<file path="config.mk">
export PLATFORM = asap7
export DESIGN_NAME = instruction_fetch_buffer
export DESIGN_NICKNAME = d
export VERILOG_FILES = /design/src/rtl/cpu_pkg.sv /design/src/rtl/sync_fifo.sv /design/src/rtl/instruction_fetch_buffer.sv
export SDC_FILE = /design/constraint.sdc
export NUM_CORES = 1
export LEC_CHECK = 0
export BUFFER_PORTS_ARGS = -buffer_cell BUFx2_ASAP7_75t_R
export CORE_ASPECT_RATIO = 1.1
export CORE_MARGIN = 0.75
export CORE_UTILIZATION = 45
export CORNER = WC
export DETAILED_ROUTE_END_ITERATION = 6
export HOLD_SLACK_MARGIN = 15.0
export PLACE_DENSITY = 0.65
export SLEW_MARGIN = 20
export SYNTH_ARGS = -nofsm -noshare
export SYNTH_HDL_FRONTEND = slang
export SYNTH_HIERARCHICAL = 1
export SYNTH_MINIMUM_KEEP_SIZE = 0
export SYNTH_SLANG_ARGS = --single-unit
export TNS_END_PERCENT = 100
</file>
<file path="constraint.sdc">
# times in ps, capacitances in fF
create_clock -name i_clk -period 800 [get_ports i_clk]
set_input_delay 160 -clock i_clk [delete_from_list [all_inputs] [get_ports i_clk]]
set_output_delay 160 -clock i_clk [all_outputs]
set_load 5 [all_outputs]
</file>
<file path="src/rtl/cpu_pkg.sv">
// Shared CPU types and constants for the fetch front end.
// Entry layout is the packed record carried through the fetch queue.
package cpu_pkg;

    localparam int XLEN = 64;
    localparam int ILEN = 32;

    localparam logic [ILEN-1:0] NOP_INSTR = 32'h0000_0013;
    localparam logic [ILEN-1:0] EOP_INSTR = 32'hFFFF_FFFF;

    typedef struct packed {
        logic [ILEN-1:0] instr;
        logic [XLEN-1:0] pc_4;
        logic            eop;
    } fetch_entry_t;

    localparam int ENTRY_W = $bits(fetch_entry_t);

    typedef enum logic {
        FS_FETCH = 1'b0,
        FS_HALT  = 1'b1
    } fetch_state_t;

    function automatic logic is_eop(input logic [ILEN-1:0] instr);
        return instr == EOP_INSTR;
    endfunction

    function automatic fetch_entry_t make_entry(input logic [ILEN-1:0] instr,
                                                input logic [XLEN-1:0] pc);
        fetch_entry_t e;
        e.instr = instr;
        e.pc_4  = pc + XLEN'(4);
        e.eop   = is_eop(instr);
        return e;
    endfunction

endpackage

</file>
<file path="src/rtl/sync_fifo.sv">
// Synchronous FIFO with flush; a push into a full FIFO is accepted only when
// a pop happens in the same cycle. Flush empties it and rewinds both pointers.
module sync_fifo #(
    parameter int WIDTH = 8,
    parameter int DEPTH = 4
) (
    input  logic                     i_clk,
    input  logic                     i_reset,
    input  logic                     i_push,
    input  logic                     i_pop,
    input  logic                     i_flush,
    input  logic [WIDTH-1:0]         i_wdata,
    output logic [WIDTH-1:0]         o_rdata,
    output logic [$clog2(DEPTH):0]   o_count,
    output logic                     o_full,
    output logic                     o_empty
);

    localparam int PTR_W = $clog2(DEPTH);
    localparam int CNT_W = PTR_W + 1;

    logic [WIDTH-1:0] r_mem [DEPTH];
    logic [PTR_W-1:0] r_wr_ptr;
    logic [PTR_W-1:0] r_rd_ptr;
    logic [CNT_W-1:0] r_count;

    logic w_do_push;
    logic w_do_pop;

    assign o_full  = (r_count == CNT_W'(DEPTH));
    assign o_empty = (r_count == '0);
    assign o_count = r_count;
    assign o_rdata = r_mem[r_rd_ptr];

    assign w_do_pop  = i_pop && !i_flush && !o_empty;
    assign w_do_push = i_push && !i_flush && (!o_full || w_do_pop);

    always_ff @(posedge i_clk) begin
        if (i_reset || i_flush) begin
            r_wr_ptr <= '0;
            r_rd_ptr <= '0;
            r_count  <= '0;
        end else begin
            if (w_do_push) begin
                r_wr_ptr <= r_wr_ptr + PTR_W'(1);
            end
            if (w_do_pop) begin
                r_rd_ptr <= r_rd_ptr + PTR_W'(1);
            end
            case ({w_do_push, w_do_pop})
                2'b10:   r_count <= r_count + CNT_W'(1);
                2'b01:   r_count <= r_count - CNT_W'(1);
                default: r_count <= r_count;
            endcase
        end
    end

    // Storage needs no reset; validity is tracked by the count alone.
    always_ff @(posedge i_clk) begin
        if (w_do_push) begin
            r_mem[r_wr_ptr] <= i_wdata;
        end
    end

endmodule

</file>
<file path="src/rtl/instruction_fetch_buffer.sv">
// Fetch front end: owns fetch PC, queues fetched words with PC+4 and EOP flag,
// and hands them to decode over valid/ready; redirects flush wrong-path words.
//
//  state    | meaning
//  FS_FETCH | one imem word pushed per cycle whenever the queue has room
//  FS_HALT  | EOP word queued; fetch PC frozen until redirect or reset
module instruction_fetch_buffer
    import cpu_pkg::*;
#(
    parameter int              DEPTH    = 4,
    parameter logic [XLEN-1:0] RESET_PC = '0
) (
    input  logic            i_clk,
    input  logic            i_reset,
    output logic [XLEN-1:0] o_imem_addr,
    input  logic [ILEN-1:0] i_imem_instr,
    input  logic            i_redirect_valid,
    input  logic [XLEN-1:0] i_redirect_pc,
    input  logic            i_decode_ready,
    output logic            o_out_valid,
    output logic [ILEN-1:0] o_out_instr,
    output logic [XLEN-1:0] o_out_pc_4,
    output logic            o_out_eop
);

    localparam int COUNT_W = $clog2(DEPTH) + 1;

    fetch_state_t      r_state;
    fetch_state_t      w_state_next;
    logic [XLEN-1:0]   r_fetch_pc;

    fetch_entry_t      w_wr_entry;
    fetch_entry_t      w_head;
    logic [COUNT_W-1:0] w_count;
    logic              w_full;
    logic              w_empty;
    logic              w_out_valid;
    logic              w_push;
    logic              w_pop;

    assign w_out_valid = !w_empty;
    assign w_pop       = w_out_valid && i_decode_ready && !i_redirect_valid;
    assign w_push      = !i_redirect_valid && (r_state == FS_FETCH)
                         && ((w_count < COUNT_W'(DEPTH)) || w_pop);
    assign w_wr_entry  = make_entry(i_imem_instr, r_fetch_pc);

    sync_fifo #(
        .WIDTH (ENTRY_W),
        .DEPTH (DEPTH)
    ) u_queue (
        .i_clk   (i_clk),
        .i_reset (i_reset),
        .i_push  (w_push),
        .i_pop   (w_pop),
        .i_flush (i_redirect_valid),
        .i_wdata (w_wr_entry),
        .o_rdata (w_head),
        .o_count (w_count),
        .o_full  (w_full),
        .o_empty (w_empty)
    );

    always_ff @(posedge i_clk) begin
        if (i_reset) begin
            r_state <= FS_FETCH;
        end else begin
            r_state <= w_state_next;
        end
    end

    always_comb begin
        w_state_next = r_state;
        if (i_redirect_valid) begin
            w_state_next = FS_FETCH;
        end else if (w_push && w_wr_entry.eop) begin
            w_state_next = FS_HALT;
        end
    end

    // Redirect target is used verbatim, including any misaligned low bits.
    always_ff @(posedge i_clk) begin
        if (i_reset) begin
            r_fetch_pc <= RESET_PC;
        end else if (i_redirect_valid) begin
            r_fetch_pc <= i_redirect_pc;
        end else if (w_push) begin
            r_fetch_pc <= w_wr_entry.pc_4;
        end
    end

    assign o_imem_addr = r_fetch_pc;

    always_comb begin
        o_out_valid = w_out_valid;
        o_out_instr = NOP_INSTR;
        o_out_pc_4  = '0;
        o_out_eop   = 1'b0;
        if (w_out_valid) begin
            o_out_instr = w_head.instr;
            o_out_pc_4  = w_head.pc_4;
            o_out_eop   = w_head.eop;
        end
    end

    a_count_bound: assert property (@(posedge i_clk) disable iff (i_reset)
        (w_count <= COUNT_W'(DEPTH)) && (w_full == (w_count == COUNT_W'(DEPTH))));

endmodule

</file>
==> results of run 1 <==
==> worst paths after layout <==
path / from / endpoint / slack, ps
hold / removal: i_redirect_pc[63] / o_imem_addr[63] / 55
setup / recovery: register / o_out_pc_4[60] / 28
hold reg to reg: u_queue/r_mem[3][62] / u_queue/r_mem[3][62] / 97
setup reg to reg: u_queue/o_count[1] / u_queue/r_mem[0][45] / 67
==> layer usage <==
| metal | wire, µm | track usage (%) | up-vias |
|---|---|---|---|
| M1 | - | - | 9705 |
| M2 | 3410 | 28.2 | 14400 |
| M3 | 4410 | 25.4 | 1743 |
| M4 | 1030 | 3.38 | 215 |
| M5 | 230 | 2.05 | 4 |
| M6 | 0 | 0 | 2 |
| M7 | 1 | 0 | - |
==> layout by cell type, fill, tap and decap left out, drive strengths merged, types with 5 or more instances in the layout <==
cell	instances
NAND2	115
AOI22	5
XNOR2	22
AOI21	207
AO222	12
AO22	46
AO21	601
BUF	371
DFFHQN	462
OR3	37
OR5	15
AO32	21
NOR2	123
OA21	27
AND3	203
INV	279
AND4	10
NOR3	7
AOI211	6
OR4	44
OA211	108
AND2	138
OR2	19
==> repair_timing <==
action / 4_1_cts / 5_1_grt
pin swaps: 0 / 0
setup buffers: 1 / 0
setup endpoints to repair: 36 / 46
resized for setup: 0 / 1
cloned: 0 / 0
endpoints found under the hold margin: 0 / 0
==> flip-flops by register name, indices dropped and copies added, names as in the netlist, named ones only <==
| signal | cells |
|---|---|
| r_state | 1 |
| u_queue/r_wr_ptr | 2 |
| o_imem_addr | 64 |
| u_queue/o_count | 3 |
| u_queue/r_mem | 388 |
| u_queue/r_rd_ptr | 2 |
==> power by group <==
group | switching (mW) | internal [mW]
Combinational | 0.108 | 0.126
Clock | 0.191 | 0.223
Sequential | 0.0494 | 0.642
==> per-stage QoR <==
stage               setup WS (ps)  power (mW)
floorplan                     154       0.911
global placement             88.6       0.936
detailed placement           83.4       0.941
CTS                          14.7        1.34
global route                 7.71        1.38
finish                       27.5        1.34
==> final cells by class <==
type	instances	area (µm²)
Timing Repair Buffer	327	29.7
Fill cell	3883	402
Clock buffer	44	10.9
Inverter	275	12.1
Multi-Input combinational cell	1780	176
Clock inverter	4	0.394
Sequential cell	462	135
Tap cell	271	7.90
==> critical path: cells and delay by family, from the launching register on <==
kind                   cells  cell delay, ps
AO/OA/AOI/OAI              2              99
buffers and inverters      2             139
flip-flops                 1             167
AND/OR/NAND/NOR            2              56
==> out/qor.csv, run 1 <==
metric;value;unit
synth_warnings;33;
drc;0;
cts_tree;done;
antenna_cells;0;
drive_gt1_share;30.1;%
drt_iter0_drc;709;
max_clock_freq;1.29;GHz
ios;262;
core;775;µm²
vias;26100;
finalCoreUtilization;48.0;%
hpwl;5760;µm
post-place-cells;3100;
fin_tns_setup;0;ps
syn_avg_cell_area;0.126;µm²
slowest_delay;167;ps
via_per_inst;8.25;
fin_crit_sh;96.6;%
slew_viol_final;0;
worst-endpoint-arrival;612;ps
cts-root-buf;BUFx8;
finalSetupViolations;0;
gp_congestion;0.575;
dieHeight;30.8;µm
fin_cells;3163;
worst_slew_pin_slew;246;ps
design_area;372;µm²
die_area;865;µm²
fin_crit;772;ps
routedWlPerCell;2.87;µm
grt_max_degree;98;
slew_headroom;23.1;%
io_buffers;261;
grt_first_pass_wirelength;13400;µm
h-tree-depth;1;
fin_worst_skew;18.4;ps
totalWireLength;9080;µm
dr.pass1.iters;4;
hold_viol;0;
powerDensity;3610;nW/µm²
ant_nets;0;
die_w;28.1;µm
cpMaxStageDelayCell;DFFHQNx3;
cts_buffers;27;
drv_cap;0;
r2r_cells;10;
clk_path_buf_depth;3;
startpoint_type;register;
clk_pin_slew;26;ps
cts.sinks;462;
synth_cells;2778;
synth_area;350;µm²
path_class;reg -> out;
crit_chain;BUFx3 -> NAND2x1 -> OA211x2 -> AO21x1 -> AND2x2 -> BUFx2;
grt-ovfl-total;0;
hold_depth;3;
hp-class;in -> reg;
grt_usage;12.2;%
hold_buffers;0;
cp_data_required_time;640;ps
p_leak;5020;nW
crit_path_max_fanout;23;
syn-num-nets;2878;
grt_pass1_vias;23400;
rows;108;
layout.nets;2973;
cp-end-kind;primary output;
rsz0062_at_grt;no;
area_growth;6.25;%
placed_area;356;µm²
holdWs;55.0;ps
start_util;45.2;%
ir_drop;2.01;mV
clk_latency;147;ps
status;complete, no violations;
No activity file was read; power rests on OpenSTA's default activity.
==> run 2, diff against run 1 <==
--- a/config.mk
+++ b/config.mk
@@ -5,14 +5,16 @@
 export SDC_FILE = /design/constraint.sdc
 export NUM_CORES = 1
 export LEC_CHECK = 0
-export BUFFER_PORTS_ARGS = -buffer_cell BUFx2_ASAP7_75t_R
+export BUFFER_PORTS_ARGS = -buffer_cell BUFx3_ASAP7_75t_R
+export CELL_PAD_IN_SITES_DETAIL_PLACEMENT = 1
+export CELL_PAD_IN_SITES_GLOBAL_PLACEMENT = 1
 export CORE_ASPECT_RATIO = 1.1
 export CORE_MARGIN = 0.75
 export CORE_UTILIZATION = 45
 export CORNER = WC
 export DETAILED_ROUTE_END_ITERATION = 6
 export HOLD_SLACK_MARGIN = 15.0
-export PLACE_DENSITY = 0.65
+export PLACE_DENSITY_LB_ADDON = 0.1
 export SLEW_MARGIN = 20
 export SYNTH_ARGS = -nofsm -noshare
 export SYNTH_HDL_FRONTEND = slang
==> run 2 against run 1 <==
Compared with the run above: routed wire length is 5.4% higher; clock skew is 1.1 ps lower; combinational power is 2% higher; sequential power hardly changed; global-route usage is 0.72 points higher; hold slack worse by 5.6 ps; sequential share of layout area is 0.19 points lower; clock power is 3% higher; critical path depth is 1 lower; flip-flop and latch count stayed put; highest routed layer is now M5.
==> out/qor.csv, run 2 (synthesis results as in run 1) <==
metric;value;unit;change
grt_first_pass_wirelength;14100;µm;+5.3%
die_w;28.1;µm;unchanged
fin_worst_skew;17.3;ps;-1.05 ps
h-tree-depth;1;;unchanged
rrSetupSlack;60;ps;-7 ps
worst_slew_pin_slew;243;ps;-3.06 ps
cts_tree;done;;
holdWs;49.4;ps;-5.60 ps
seqPwrFrac;50.9;%;-0.6 points
cts_buffers;28;;+3.7%
layout.nets;2971;;-0.067%
gp_congestion;0.569;;-1.0%
ios;262;;unchanged
placed_area;360;µm²;+1.1%
hold_buffers;0;;unchanged
cp_data_required_time;640;ps;about the same
io_buffers;261;;unchanged
fin_cells;3158;;-0.16%
rows;108;;unchanged
worst-endpoint-arrival;613;ps;about the same
comb_power_share;17.8;%;+0.2 points
drt-m2-wl;3820;µm;+12%
post-place-ws;52.1;ps;-31.3 ps
cpMaxStageDelayCell;DFFHQNx3;;
ir_drop;1.90;mV;-5.8%
slew_viol_final;0;;unchanged
clk_path_buf_depth;3;;unchanged
fin_tns_setup;0;ps;unchanged
top_register;u_queue/r_mem;;
final_common_cell;DFFHQNx1;;
area_growth;6.80;%;
fin_ws;27.4;ps;-0.0717 ps
post-place-cells;3103;;+0.097%
hp-class;in -> reg;;
die_area;865;µm²;unchanged
m4_length;775;µm;-25%
max_clock_freq;1.29;GHz;about the same
core;775;µm²;unchanged
finalCoreUtilization;48.3;%;+0.25 points
cp-end-kind;primary output;;
start_util;45.2;%;unchanged
hpwl;6120;µm;+6.3%
clk_latency;147;ps;about the same
p_int;1.00;mW;+1.1%
p_sw;0.353;mW;+1.3%
p_leak;5160;nW;+2.8%
slew_headroom;24.0;%;+0.96 points
dr.pass1.iters;4;;unchanged
routedWlPerCell;3.03;µm;+5.6%
totalWireLength;9570;µm;+5.4%
antenna_cells;0;;unchanged
vias;26100;;-0.023%
drt_iter0_drc;553;;-22%
status;complete, no violations;;
finalSetupViolations;0;;unchanged
drive_gt1_share;29.9;%;-0.16 points
layout_common_cells;460 x DFFHQNx1, 451 x AO21x1, 274 x BUFx3, 271 x INVx1, 207 x AOI21x1;;
grt_max_degree;98;;unchanged
m3WireLength;4800;µm;+9.0%
dieHeight;30.8;µm;unchanged
fin_crit;773;ps;+0.0717 ps
clk_pin_slew;25;ps;about the same
powerDensity;3630;nW/µm²;+0.62%
cts.sinks;462;;unchanged
grt-ovfl-total;0;;unchanged
crit_path_max_fanout;36;;+57%
switching_share;25.9;%;+0.030 points
power;1.36;mW;+1.1%
largest_reg_flops;388;;unchanged
crit_chain;BUFx5 -> OA211x2 -> AO21x1 -> AND2x2 -> BUFx3;;
path_class;reg -> out;;
via_per_inst;8.26;;+0.14%
rsz0062_at_grt;no;;
power_frac_clock;31.3;%;+0.5 points
cts-root-buf;BUFx8;;
slowest_delay;168;ps;about the same
hold_viol;0;;unchanged
drv_cap;0;;unchanged
grt_usage;12.9;%;+0.72 points
drc;0;;unchanged
startpoint_type;register;;
design_area;374;µm²;+0.52%
ant_nets;0;;unchanged
fin_crit_sh;96.6;%;about the same
grt_pass1_vias;24500;;+4.6%
## run 2: area by class of cell
class                      instances  area, µm²
tap                              271       7.90
clock buffer                      42       11.2
multi-input combinational       1780        176
clock inverter                     4      0.335
fill                            5015        401
sequential                       462        135
inverter                         275       12.1
timing repair buffer             324       31.4
## run 2: power groups by stage
stage | clock network, mW | logic [mW] | registers, mW
2_1_floorplan | 0 | 0.207 | 0.704
3_3_place_gp | 0 | 0.234 | 0.709
3_5_place_dp | 0 | 0.239 | 0.710
4_1_cts | 0.428 | 0.240 | 0.693
5_1_grt | 0.444 | 0.253 | 0.696
6_report | 0.425 | 0.241 | 0.692
## run 2: metal layers
metal  GRT usage [%]  vias up  share of wire, %
M2              30.0    14900                40
M6                 0        0                 0
M1                 -     9697                 -
M4              2.66      189               8.1
M3              27.8     1308                50
M5              1.66        0               1.9
M7                 0        -                 0
## run 2: critical path: cells and delay by family (launching register included)
| family | cells | cell delay [ps] |
|---|---|---|
| buffers and inverters | 2 | 130 |
| DFF | 1 | 168 |
| and+or+nand+nor | 1 | 31 |
| AOI/OAI and AO/OA | 2 | 111 |
## run 2: path summary, 6_finish.rpt
check                         end  depth (start not counted)                start
max                o_out_pc_4[16]                          5             register
min               o_imem_addr[54]                          2              i_reset
max reg2reg  u_queue/r_mem[3][77]                         10   u_queue/o_count[1]
min reg2reg              register                          2  u_queue/r_rd_ptr[0]
## run 2: what timing repair did
action / CTS / global route
resized for setup: 0 / 1
setup buffers: 0 / 1
setup endpoints to repair: 0 / 63
